**src/rtl/pwm_duty_ctrl_pkg.sv**
```systemverilog
// Shared types and constants for the PWM duty controller: FSM encoding,
// duty code type and saturation limits.
package pwm_pkg;

  typedef enum logic [1:0] {MANUAL, RAMP_UP, RAMP_DOWN} duty_state_t;

  typedef logic [3:0] duty_t;

  localparam duty_t DUTY_MAX = 4'd15;
  localparam duty_t DUTY_MIN = 4'd0;

  // Counter width able to hold 0..terminal-1, never narrower than one bit.
  function automatic int unsigned cnt_width(input int unsigned terminal);
    return (terminal > 1) ? $clog2(terminal) : 1;
  endfunction

endpackage

```
**src/rtl/pwm_duty_ctrl_if.sv**
```systemverilog
// Control bundle between the duty controller and its environment:
// raw buttons and mode select in, registered duty code and flags out.
interface pwm_duty_ctrl_if;
  import pwm_pkg::*;

  logic  btn_up;
  logic  btn_down;
  logic  auto_en;
  duty_t duty_cycle;
  logic  at_max;
  logic  at_min;

  modport master (
    output btn_up, btn_down, auto_en,
    input  duty_cycle, at_max, at_min
  );

  modport slave (
    input  btn_up, btn_down, auto_en,
    output duty_cycle, at_max, at_min
  );

endinterface

```
**src/rtl/pwm_duty_ctrl_btn_debounce.sv**
```systemverilog
// Push-button conditioner: 2-flop synchroniser, stability counter and a
// one-cycle press pulse on each debounced rising edge.
module btn_debounce
  import pwm_pkg::*;
#(
  parameter int unsigned DEB_CYCLES = 8
) (
  input  logic clk,
  input  logic arst_n,
  input  logic btn_raw,
  output logic btn_level,
  output logic press_pulse
);

  localparam int unsigned      CNT_W    = cnt_width(DEB_CYCLES);
  localparam logic [CNT_W-1:0] CNT_LAST = CNT_W'(DEB_CYCLES - 1);

  logic [1:0]       sync_q;
  logic             level_d;
  logic [CNT_W-1:0] cnt;
  logic             sync_level;

  assign sync_level = sync_q[1];

  // NOTE: non-blocking assignments make every flop sample its pre-edge value;
  // blocking ones here would collapse the two synchroniser stages into one.
  always_ff @(posedge clk or negedge arst_n) begin
    if (!arst_n) begin
      sync_q      <= '0;
      cnt         <= '0;
      btn_level   <= 1'b0;
      level_d     <= 1'b0;
      press_pulse <= 1'b0;
    end else begin
      sync_q <= {sync_q[0], btn_raw};
      if (sync_level == btn_level) begin
        cnt <= '0;
      end else if (cnt == CNT_LAST) begin
        cnt       <= '0;
        btn_level <= ~btn_level;
      end else begin
        cnt <= cnt + CNT_W'(1);
      end
      level_d     <= btn_level;
      press_pulse <= btn_level & ~level_d;
    end
  end

endmodule

```
**src/rtl/pwm_duty_ctrl.sv**
```systemverilog
// Duty-code source for the PWM generator: debounced up/down stepping in
// manual mode, or a 0..15..0 triangle sweep in auto mode.
module pwm_duty_ctrl
  import pwm_pkg::*;
#(
  parameter int unsigned CLK_FREQ    = 200_000_000,
  parameter int unsigned DEBOUNCE_MS = 10,
  parameter int unsigned RAMP_MS     = 2
) (
  input logic            clk,
  input logic            arst_n,
  pwm_duty_ctrl_if.slave bus
);

  localparam int unsigned      DEB_CYCLES  = CLK_FREQ / 1000 * DEBOUNCE_MS;
  localparam int unsigned      RAMP_CYCLES = CLK_FREQ / 1000 * RAMP_MS;
  localparam int unsigned      RAMP_W      = cnt_width(RAMP_CYCLES);
  localparam logic [RAMP_W-1:0] RAMP_LAST  = RAMP_W'(RAMP_CYCLES - 1);

  duty_state_t       state, state_next;
  duty_t             duty_q, duty_next;
  logic              at_max_q, at_min_q;
  logic [RAMP_W-1:0] ramp_cnt;
  logic              ramp_tick;
  logic              up_pulse, down_pulse;
  logic              up_level, down_level;
  logic              unused_levels;

  btn_debounce #(.DEB_CYCLES(DEB_CYCLES)) u_deb_up (
    .clk         (clk),
    .arst_n      (arst_n),
    .btn_raw     (bus.btn_up),
    .btn_level   (up_level),
    .press_pulse (up_pulse)
  );

  btn_debounce #(.DEB_CYCLES(DEB_CYCLES)) u_deb_down (
    .clk         (clk),
    .arst_n      (arst_n),
    .btn_raw     (bus.btn_down),
    .btn_level   (down_level),
    .press_pulse (down_pulse)
  );

  // Only the press pulses drive the duty; the levels are left for debug.
  assign unused_levels = up_level ^ down_level;

  assign ramp_tick = (state != MANUAL) && (ramp_cnt == RAMP_LAST);

  // NOTE: defaults first so every path assigns both outputs; a missing
  // assignment in always_comb would otherwise infer a latch.
  always_comb begin
    state_next = state;
    duty_next  = duty_q;
    case (state)
      MANUAL: begin
        if (up_pulse && !down_pulse && duty_q != DUTY_MAX)
          duty_next = duty_q + 4'd1;
        else if (down_pulse && !up_pulse && duty_q != DUTY_MIN)
          duty_next = duty_q - 4'd1;
        if (bus.auto_en) state_next = RAMP_UP;
      end
      RAMP_UP: begin
        if (!bus.auto_en) begin
          state_next = MANUAL;
        end else if (ramp_tick) begin
          if (duty_q != DUTY_MAX) begin
            duty_next = duty_q + 4'd1;
          end else begin
            state_next = RAMP_DOWN;
            duty_next  = duty_q - 4'd1;
          end
        end
      end
      RAMP_DOWN: begin
        if (!bus.auto_en) begin
          state_next = MANUAL;
        end else if (ramp_tick) begin
          if (duty_q != DUTY_MIN) begin
            duty_next = duty_q - 4'd1;
          end else begin
            state_next = RAMP_UP;
            duty_next  = duty_q + 4'd1;
          end
        end
      end
      default: state_next = MANUAL;
    endcase
  end

  always_ff @(posedge clk or negedge arst_n) begin
    if (!arst_n) begin
      state    <= MANUAL;
      duty_q   <= DUTY_MIN;
      at_max_q <= 1'b0;
      at_min_q <= 1'b1;
      ramp_cnt <= '0;
    end else begin
      state    <= state_next;
      duty_q   <= duty_next;
      // Flags come from the same next value, so they never lag the duty.
      at_max_q <= (duty_next == DUTY_MAX);
      at_min_q <= (duty_next == DUTY_MIN);
      if (state == MANUAL || ramp_tick) ramp_cnt <= '0;
      else                              ramp_cnt <= ramp_cnt + RAMP_W'(1);
    end
  end

  assign bus.duty_cycle = duty_q;
  assign bus.at_max     = at_max_q;
  assign bus.at_min     = at_min_q;

endmodule

```
**src/flat_wrapper.sv**
```systemverilog
// flat-port wrapper written by rule: the top's interface ports become plain ports
module pwm_duty_ctrl_flat import pwm_pkg::*;
#(
  parameter int unsigned CLK_FREQ    = 200_000_000,
  parameter int unsigned DEBOUNCE_MS = 10,
  parameter int unsigned RAMP_MS     = 2
)
  (clk, arst_n, bus_btn_up, bus_btn_down, bus_auto_en, bus_duty_cycle, bus_at_max, bus_at_min);
  pwm_duty_ctrl_if bus_i ();
  input logic clk;
  input logic arst_n;
  input wire logic [$bits(bus_i.btn_up)-1:0] bus_btn_up;
  input wire logic [$bits(bus_i.btn_down)-1:0] bus_btn_down;
  input wire logic [$bits(bus_i.auto_en)-1:0] bus_auto_en;
  output wire logic [$bits(bus_i.duty_cycle)-1:0] bus_duty_cycle;
  output wire logic [$bits(bus_i.at_max)-1:0] bus_at_max;
  output wire logic [$bits(bus_i.at_min)-1:0] bus_at_min;
  assign bus_i.btn_up = bus_btn_up;
  assign bus_i.btn_down = bus_btn_down;
  assign bus_i.auto_en = bus_auto_en;
  assign bus_duty_cycle = bus_i.duty_cycle;
  assign bus_at_max = bus_i.at_max;
  assign bus_at_min = bus_i.at_min;
  pwm_duty_ctrl #(.CLK_FREQ(CLK_FREQ), .DEBOUNCE_MS(DEBOUNCE_MS), .RAMP_MS(RAMP_MS)) u_core (.clk(clk), .arst_n(arst_n), .bus(bus_i));
endmodule
```
**config.mk**
```make
export PLATFORM = asap7
export DESIGN_NAME = pwm_duty_ctrl_flat
export DESIGN_NICKNAME = d
export VERILOG_FILES = /design/src/rtl/pwm_duty_ctrl_pkg.sv /design/src/rtl/pwm_duty_ctrl_if.sv /design/src/rtl/pwm_duty_ctrl_btn_debounce.sv /design/src/rtl/pwm_duty_ctrl.sv /design/src/flat_wrapper.sv
export SDC_FILE = /design/constraint.sdc
export NUM_CORES = 1
export LEC_CHECK = 0
export BUFFER_PORTS_ARGS = -buffer_cell BUFx2_ASAP7_75t_R
export CAP_MARGIN = 20
export CELL_PAD_IN_SITES_DETAIL_PLACEMENT = 1
export CELL_PAD_IN_SITES_GLOBAL_PLACEMENT = 1
export CORE_ASPECT_RATIO = 0.75
export CORE_MARGIN = 1
export CORE_UTILIZATION = 55
export CORNER = WC
export CTS_CLUSTER_DIAMETER = 25
export CTS_CLUSTER_SIZE = 24
export DETAILED_ROUTE_END_ITERATION = 16
export PLACE_DENSITY_LB_ADDON = 0.1
export REMOVE_ABC_BUFFERS = 1
export SYNTH_ARGS = -nofsm -noshare
export SYNTH_HDL_FRONTEND = slang
export SYNTH_HIERARCHICAL = 1
export SYNTH_MINIMUM_KEEP_SIZE = 0
export SYNTH_SLANG_ARGS = --single-unit
```
**constraint.sdc**
```tcl
# times in ps, capacitances in fF
create_clock -name clk -period 1550 [get_ports clk]
set_clock_uncertainty 20 [all_clocks]
set_input_delay 310 -clock clk [delete_from_list [all_inputs] [get_ports clk]]
set_output_delay 310 -clock clk [all_outputs]
set_load 1 [all_outputs]
```
==> flow_summary_export.csv, run 1 <==
group,metric,value,unit
routing,dr.pass1.iters,4,
sta,hold_slack,44.0,ps
worst_setup_path,worstReg2RegEnd,"u_core/bus.at_max",
global_route,groute.usage.overall,8.87,%
routing,via_count,4342,
global_route,gr-total-overflow,0,
placed_design,place_ws,915,ps
worst_setup_path,rr_startpoint,"u_core/state[0]",
clocking,htree_num_levels,3,
worst_setup_path,rr_worst_depth,7,
sta,setup_viol,0,
pwr,vdd_drop_max,0.000425,V
final_layout,fillCellCount,813,
hold_path,hold_path_class,"reg -> reg",
die,start_util,56.9,%
routing,wl_per_cell,2.03,um
yosys,synthFlopType,"DFFASRHQNx1",
yosys,yosys.area.top_type,"DFFASRHQNx1",
yosys,synthArstFlopShare,100,%
routing,post-route-drc-count,0,
worst_setup_path,cpPeakStageDelay,174,ps
yosys,synth_cells,438,
pwr,p_per_area,1070,mW/mm2
clocking,clk_path_buf_depth,2,
yosys,syn_avg_cell_area,0.149,um2
die,die_y,11.4,um
sta,relSlewSlack,26.5,%
run_status,status,"finished clean",
clocking,insertion_delay,94,ps
yosys,synth_top_cell_area_share,45.8,%
die,die_w,14.6,um
sta,worst_slack,841,ps
final_layout,layout_common_cells,"DFFASRHQNx1 (79), TIEHIx1 (79), INVx1 (42)",
routing,drt_iter0_drc,70,
global_route,grt_pass1_vias,4105,
final_layout,syn2layout_area_growth,8.56,%
global_route,grt_max_degree,49,
placed_design,gp_routability_congestion,0.548,
hold_path,hold_path_depth,1,
worst_setup_path,required,1220,ps
sta,setup_tns,0,ps
worst_setup_path,crit_path_top_delay_cell,"DFFASRHQNx1",
worst_setup_path,crit_path_start_kind,"flop",
die,io-pin-count,11,
worst_setup_path,cp_cell_sequence,"INVx1, BUFx2",
worst_setup_path,startpoint,"u_core/bus.duty_cycle[1]",
placed_design,dp_hpwl,868,um
routing,routed_wl,1.19,mm
sta,hold_viol_final,0,
pwr,p_leak,662,nW
worst_setup_path,crit_type,"reg -> out",
clocking,cts_hold_buffers,0,
worst_setup_path,critPathMaxFanout,14,
routing,vias_per_cell,7.42,
global_route,grt_pass1_wl,1.95,mm
final_layout,final_util,61.8,%
final_layout,fin_cells,585,
sta,grt_setup_unrepaired,"no",
final_layout,regArea,29.9,um2
sta,slew_viol_final,0,
die,fp.dieArea,167,um2
final_layout,nets,517,
worst_setup_path,worstPathArrival,379,ps
hold_path,min_to,"u_core/u_deb_up/sync_q[1]",
hold_path,hp-start,"u_core/u_deb_up/sync_q[0]",
clocking,clkSinkCount,79,
flow_run,max-cap-violations,0,
clocking,cts.clk_slew.worst_paths,37,ps
yosys,ys_warn_count,35,
clocking,tritoncts,"done",
yosys,ys_seq_area_share,45.8,%
clocking,cts_made_buffers,9,
yosys,synth.distinct_cells,41,
yosys,ys_ff_latch,79,
clocking,postCtsSetupRepairBufs,0,
placed_design,io_buffers,10,
sta,max_freq,1.41,GHz
yosys,ys_top_cells_by_area,"DFFASRHQNx1 (46%), AND3x1 (5.3%), OR3x1 (4.4%), NAND2x1 (4.1%), OR4x1 (3.3%)",
die,rows,34,
routing,antenna_left,0,
worst_setup_path,cp-end-kind,"primary output",
placed_design,dp.cells,569,
final_layout,drive_gt1_share,19.7,%
clocking,cts_root_buffer,"BUFx4",
final_layout,multi_input_area,31.3,um2
die,core-area,115,um2
sta,timing.final.crit_share,45.8,%
worst_setup_path,rrSetupSlack,921,ps
sta,tightest_slew,235,ps
yosys,synthesis.area,65.4,um2
sta,layout_min_cycle_time,709,ps
final_layout,diodes,0,
clocking,cts_resized,0,
==> power by group <==
group	switching (W)	leakage, nW	internal [W]
Clock	0.0000173	27.6	0.0000119
Combinational	0.00000788	485	0.00000552
Sequential	0.00000262	149	0.0000301
==> logic make-up after synthesis <==
family,after synthesis,share of synthesized area [%]
AO/OA/AOI/OAI,60,12.3
buffers and inverters,66,6.13
other,3,0.201
XOR/XNOR,16,3.92
adder cells (fa/ha/maj),2,0.401
AND/OR/NAND/NOR,212,31.3
flip-flops,79,45.8
==> per-stage QoR <==
stage	area, um2	power, W
3_3_place_gp	69.4	0.0000472
4_1_cts	71.0	0.0000764
6_report	71.0	0.0000760
3_5_place_dp	69.4	0.0000475
5_1_grt	71.0	0.0000788
2_1_floorplan	66.6	0.0000447
==> sequential cells by signal (all words and copies together) (netlist names), 2 cells and up <==
| signal | flops |
|---|---|
| u_core/bus.duty_cycle | 4 |
| u_core/u_deb_up/sync_q | 2 |
| u_core/u_deb_down/cnt | 21 |
| u_core/ramp_cnt | 19 |
| u_core/state | 2 |
| u_core/u_deb_down/sync_q | 2 |
| u_core/u_deb_up/cnt | 21 |
==> Yosys cell counts (all sizes together), types with 13 or more instances <==
cell type and count:
NOR2 14, OR2 13, DFFASRHQN 79, OR3 34
AND2 17, AND4 14, OAI21 16, BUF 24
AND3 42, NAND2 31, OR4 24, INV 42
==> worst max-delay path by stage <==
stage,cells past startpoint,endpoint,slack (ps)
floorplan,5,u_core/bus.at_max,963
global placement,6,u_core/bus.at_max,921
detailed placement,6,u_core/bus.at_max,915
CTS,2,bus_duty_cycle[1],846
global route,2,bus_duty_cycle[1],825
finish,2,bus_duty_cycle[1],841
==> layout make-up <==
| type | instances | share of cell area, % |
|---|---|---|
| repair buffers | 11 | 1.15 |
| inverters | 42 | 2.59 |
| multi-input cells | 290 | 44.1 |
| well taps | 68 | 2.79 |
| clock buffers | 10 | 1.58 |
| flip-flops and latches | 79 | 42.2 |
| tie cells | 79 | 4.86 |
| clock inverters | 6 | 0.739 |
==> critical path, delay by kind of cell, from the launching register on <==
family                 cells  cell delay, ps
buffers and inverters      2             108
DFF                        1             174
==> routing by layer <==
metal / vias to the layer above / track usage, % / routed length, um
M6: 0 / 0 / 0
M2: 2495 / 21.4 / 486
M5: 0 / 2.06 / 19
M7: - / 0 / 0
M4: 17 / 2.60 / 93
M1: 1613 / - / -
M3: 217 / 17.5 / 590
Note: power is estimated with default switching activity, not from simulation.
==> inputs of run 2 (changes only) <==
--- a/config.mk
+++ b/config.mk
@@ -11,7 +11,7 @@
 export CELL_PAD_IN_SITES_GLOBAL_PLACEMENT = 1
 export CORE_ASPECT_RATIO = 0.75
 export CORE_MARGIN = 1
-export CORE_UTILIZATION = 55
+export CORE_UTILIZATION = 52
 export CORNER = WC
 export CTS_CLUSTER_DIAMETER = 25
 export CTS_CLUSTER_SIZE = 24
==> constraint.sdc (replaced) <==
# times in ps, capacitances in fF
create_clock -name clk -period 720 [get_ports clk]
set_clock_uncertainty 20 [all_clocks]
set_input_delay 144 -clock clk [delete_from_list [all_inputs] [get_ports clk]]
set_output_delay 144 -clock clk [all_outputs]
set_load 1 [all_outputs]
==> run 2 against run 1 <==
Net effect:
- via count increased by 0.94%
- critical path depth rose by 4
- first-iteration DRC count increased to 2.8 times the previous value
- sequential share of layout area shrank 0.30 points
- sequential cell count is the same
- combinational power increased by 120%
- global-route usage decreased by 0.28 points
- routed wire length fell by 0.17%
- hold slack lost 18 ps
- sequential power up 110%
- non-clock buffer count is 2 higher
==> flow_summary_export.csv, run 2 (synthesis results as in run 1) <==
group,metric,value,unit
run_status,status,"finished clean",
placed_design,io_buffers,10,
sta,grt_setup_unrepaired,"no",
clocking,tritoncts,"done",
worst_setup_path,required,766,ps
pwr,vdd_drop_max,0.000840,V
clocking,clkSinkCount,79,
global_route,grt_max_degree,37,
placed_design,place_ws,106,ps
placed_design,dp_hpwl,872,um
clocking,cts_hold_buffers,0,
die,fp.dieArea,175,um2
final_layout,syn2layout_area_growth,9.34,%
final_layout,nets,519,
routing,drt_iter0_drc,194,
pwr,p_leak,671,nW
routing,wl_per_cell,2.02,um
worst_setup_path,worstPathArrival,667,ps
die,rows,35,
routing,via_count,4383,
sta,tightest_slew,189,ps
sta,worst_slack,99.0,ps
pwr,p_per_area,2420,mW/mm2
sta,timing.final.crit_share,86.3,%
worst_setup_path,critPathMaxFanout,6,
sta,hold_viol_final,0,
global_route,groute.usage.overall,8.59,%
sta,setup_tns,0,ps
flow_run,max-cap-violations,0,
global_route,grt_pass1_vias,4135,
die,die_y,11.7,um
worst_setup_path,crit_type,"reg -> reg",
clocking,htree_num_levels,3,
sta,slew_viol_final,0,
clocking,cts_resized,0,
clocking,insertion_delay,93,ps
sta,layout_min_cycle_time,621,ps
clocking,cts.clk_slew.worst_paths,38,ps
sta,relSlewSlack,41.0,%
worst_setup_path,cp-end-kind,"flop",
sta,max_freq,1.61,GHz
placed_design,gp_routability_congestion,0.583,
final_layout,final_util,58.7,%
die,start_util,53.7,%
final_layout,multi_input_area,31.3,um2
final_layout,top_regs,"u_core/u_deb_down/cnt x21, u_core/u_deb_up/cnt x21, u_core/ramp_cnt x19",
routing,vias_per_cell,7.44,
die,io-pin-count,11,
routing,post-route-drc-count,0,
clocking,cts_made_buffers,9,
final_layout,layout_common_cells,"DFFASRHQNx1 (79), TIEHIx1 (79), INVx1 (42)",
hold_path,hold_path_class,"in -> reg",
worst_setup_path,crit_path_start_kind,"flop",
die,core-area,122,um2
clocking,clk_path_buf_depth,2,
routing,antenna_left,0,
sta,setup_viol,0,
clocking,postCtsSetupRepairBufs,0,
final_layout,fillCellCount,849,
final_layout,diodes,0,
routing,routed_wl,1.19,mm
final_layout,drive_gt1_share,20.0,%
die,die_w,15.0,um
global_route,grt_pass1_wl,1.99,mm
final_layout,regArea,29.9,um2
clocking,cts_root_buffer,"BUFx4",
global_route,gr-total-overflow,0,
routing,dr.pass1.iters,4,
run 2: cell count changes in the layout (fill, tap and decap cells not counted):
| cell | before | now |
|---|---|---|
| BUFx10 | 1 | 3 |
| BUFx2 | 10 | 12 |
| BUFx8 | 0 | 1 |
| INVx3 | 2 | 1 |
| INVx5 | 2 | 0 |
run 2: worst max-delay path, cell delays in order, from the launching register on:
cell         delay (ps)
DFFASRHQNx1         122
OR5x1               111
OR4x1                84
OR3x1                69
OR5x1                98
XOR2x2               60
AND2x2               28
run 2: routing by layer:
layer / wire, um / up-vias / share of wire [%] / GRT usage, %
M3: 592 / 192 / 50 / 17.3
M5: 10 / 0 / 0.84 / 1.34
M7: 0 / - / 0 / 0
M4: 86 / 13 / 7.2 / 2.44
M6: 0 / 0 / 0 / 0
M2: 497 / 2561 / 42 / 20.8
M1: - / 1617 / - / -
run 2: cell type report:
type / count / area share [%]
Clock buffer: 13 / 2.38
Clock inverter: 3 / 0.346
Inverter: 42 / 2.57
Multi-Input combinational cell: 290 / 43.8
Sequential cell: 79 / 41.9
Tap cell: 70 / 2.85
Tie cell: 79 / 4.83
Timing Repair Buffer: 13 / 1.35
run 2: report_power, final:
group / switching [W] / total [W] / internal (W)
logic: 0.0000178 / 0.0000307 / 0.0000124
clock network: 0.0000354 / 0.0000718 / 0.0000364
registers: 0.00000542 / 0.0000704 / 0.0000648
total: 0.0000586 / 0.000173 / 0.000114
run 2: stage by stage:
step            power, W  area, um2  std cells  hold WS, ps
2_1_floorplan  0.0000956       66.6        490         47.2
3_3_place_gp    0.000102       69.6        573         47.7
3_5_place_dp    0.000103       69.6        573         48.5
4_1_cts         0.000174       71.5        589         24.5
5_1_grt         0.000179       71.5        589         18.9
6_report        0.000173       71.5        589         26.2
run 2: final timing paths:
check,endpoint,slack [ps],startpoint,cells past startpoint
max reg2reg,u_core/ramp_cnt[17],99,u_core/ramp_cnt[0],6
min,u_core/u_deb_down/sync_q[0],26,bus_btn_down,1
min in group asynchronous,u_core/u_deb_down/cnt[16],47,arst_n,1
max in group asynchronous,u_core/u_deb_up/cnt[15],457,arst_n,2
min reg2reg,u_core/u_deb_down/sync_q[1],44,u_core/u_deb_down/sync_q[0],1
max,u_core/ramp_cnt[17],99,u_core/ramp_cnt[0],6
==> inputs of run 3 (changes only) <==
--- a/config.mk
+++ b/config.mk
@@ -11,7 +11,7 @@
 export CELL_PAD_IN_SITES_GLOBAL_PLACEMENT = 1
 export CORE_ASPECT_RATIO = 0.75
 export CORE_MARGIN = 1
-export CORE_UTILIZATION = 52
+export CORE_UTILIZATION = 55
 export CORNER = WC
 export CTS_CLUSTER_DIAMETER = 25
 export CTS_CLUSTER_SIZE = 24
==> constraint.sdc (replaced) <==
# times in ps, capacitances in fF
create_clock -name clk -period 780 [get_ports clk]
set_clock_uncertainty 20 [all_clocks]
set_input_delay 156 -clock clk [delete_from_list [all_inputs] [get_ports clk]]
set_output_delay 156 -clock clk [all_outputs]
set_load 1 [all_outputs]
==> run 3 against run 2 <==
Net effect:
- total power fell by 13%
- critical path type unchanged
- highest routed layer unchanged
- global-route usage rose by 0.44 points
- sequential cell count is the same
- via count down 0.46%
- non-clock buffer count shrank 2
- sequential share of layout area rose by 0.29 points
- cell area shrank 0.69%
- first-iteration DRC count fell by 44%
- register-to-register slack better by 65 ps
- hold slack better by 10 ps
==> flow_summary_export.csv, run 3 (synthesis results as in run 1) <==
group,metric,value,unit
routing,wirelength_m2,474,um
sta,timing.final.crit_share,78.9,%
final_layout,syn2layout_area_growth,8.58,%
global_route,grt_max_degree,42,
global_route,grt_pass1_wl,2.00,mm
die,rows,34,
sta,setup_tns,0,ps
clocking,htree_num_levels,3,
pwr,p_leak,663,nW
final_layout,final_util,61.8,%
die,io-pin-count,11,
worst_setup_path,crit_type,"reg -> reg",
sta,setup_viol,0,
hold_path,hold_path_class,"in -> reg",
clocking,clkSinkCount,79,
worst_setup_path,cp-end-kind,"flop",
routing,routed_wl,1.18,mm
worst_setup_path,critPathMaxFanout,6,
die,start_util,56.9,%
placed_design,gp_routability_congestion,0.543,
routing,wl_m4,79,um
sta,slew_viol_final,0,
clocking,cts.clk_slew.worst_paths,40,ps
run_status,status,"finished clean",
pwr,p_per_area,2120,mW/mm2
flow_run,max-cap-violations,0,
global_route,grt_pass1_vias,4114,
routing,dr.pass1.iters,3,
worst_setup_path,rr_startpoint,"u_core/ramp_cnt[0]",
final_layout,top_regs,"u_core/u_deb_down/cnt x21, u_core/u_deb_up/cnt x21, u_core/ramp_cnt x19",
die,fp.dieArea,167,um2
sta,layout_min_cycle_time,616,ps
final_layout,drive_gt1_share,19.7,%
routing,via_count,4363,
placed_design,io_buffers,10,
clocking,cts_root_buffer,"BUFx4",
sta,grt_setup_unrepaired,"no",
final_layout,diodes,0,
clocking,insertion_delay,94,ps
worst_setup_path,required,826,ps
final_layout,layout_common_cells,"DFFASRHQNx1 (79), TIEHIx1 (79), INVx1 (42)",
clocking,clk_path_buf_depth,2,
clocking,cts_made_buffers,9,
die,die_y,11.4,um
worst_setup_path,worstPathArrival,662,ps
worst_setup_path,startpoint,"u_core/ramp_cnt[0]",
clocking,tritoncts,"done",
routing,antenna_left,0,
die,die_w,14.6,um
clocking,postCtsSetupRepairBufs,0,
placed_design,dp_hpwl,854,um
die,core-area,115,um2
clocking,cts_hold_buffers,0,
sta,hold_slack,36.6,ps
routing,top_layer,"M5",
routing,m3_length,604,um
global_route,groute.usage.overall,9.03,%
hold_path,hp-start,"bus_btn_down",
clocking,cts_resized,0,
pwr,vdd_drop_max,0.00101,V
routing,vias_per_cell,7.46,
final_layout,nets,517,
global_route,gr-total-overflow,0,
routing,post-route-drc-count,0,
sta,max_freq,1.62,GHz
routing,wl_per_cell,2.01,um
pwr,p_total,0.000151,W
routing,drt_iter0_drc,108,
sta,relSlewSlack,38.1,%
worst_setup_path,crit_path_start_kind,"flop",
sta,hold_viol_final,0,
sta,tightest_slew,198,ps
==> run 3: metrics by stage <==
| stage | instance area (um2) | setup slack (ps) | cells |
|---|---|---|---|
| 2_1_floorplan | 66.6 | 193 | 490 |
| 3_3_place_gp | 69.4 | 178 | 569 |
| 3_5_place_dp | 69.4 | 166 | 569 |
| 4_1_cts | 71.0 | 163 | 585 |
| 5_1_grt | 71.0 | 145 | 585 |
| 6_report | 71.0 | 164 | 585 |
==> run 3: path summary, 6_finish.rpt <==
kind	slack, ps	to	cells after the start
setup / recovery	164	u_core/ramp_cnt[17]	6
hold / removal	37	u_core/u_deb_down/sync_q[0]	1
setup reg to reg	164	u_core/ramp_cnt[17]	6
hold reg to reg	46	u_core/u_deb_down/sync_q[1]	1
max in group asynchronous	483	u_core/u_deb_down/cnt[14]	2
min in group asynchronous	61	u_core/bus.duty_cycle[2]	1
==> run 3: cell type report <==
| type | instances | area (um2) |
|---|---|---|
| clock inverter | 6 | 0.525 |
| fill | 832 | 44.0 |
| tie | 79 | 3.46 |
| multi-input combinational | 290 | 31.3 |
| timing repair buffer | 11 | 0.831 |
| tap | 68 | 1.98 |
| clock buffer | 10 | 1.12 |
| sequential | 79 | 29.9 |
| inverter | 42 | 1.84 |
==> run 3: worst max-delay path, cell delays in order, from the launching register on <==
cell	delay, ps
DFFASRHQNx1	123
OR5x1	111
OR4x1	83
OR3x1	67
OR5x1	97
XOR2x2	59
AND2x2	28
==> run 3: power by group <==
part	switching, W	internal, W
clock network	0.0000346	0.0000237
registers	0.00000506	0.0000598
logic	0.0000157	0.0000110
total	0.0000553	0.0000945
==> run 3: routing by layer <==
layer	global-route usage, %	vias up
M7	0	-
M5	1.89	0
M2	22.7	2538
M6	0	0
M1	-	1613
M3	17.6	193
M4	2.14	19
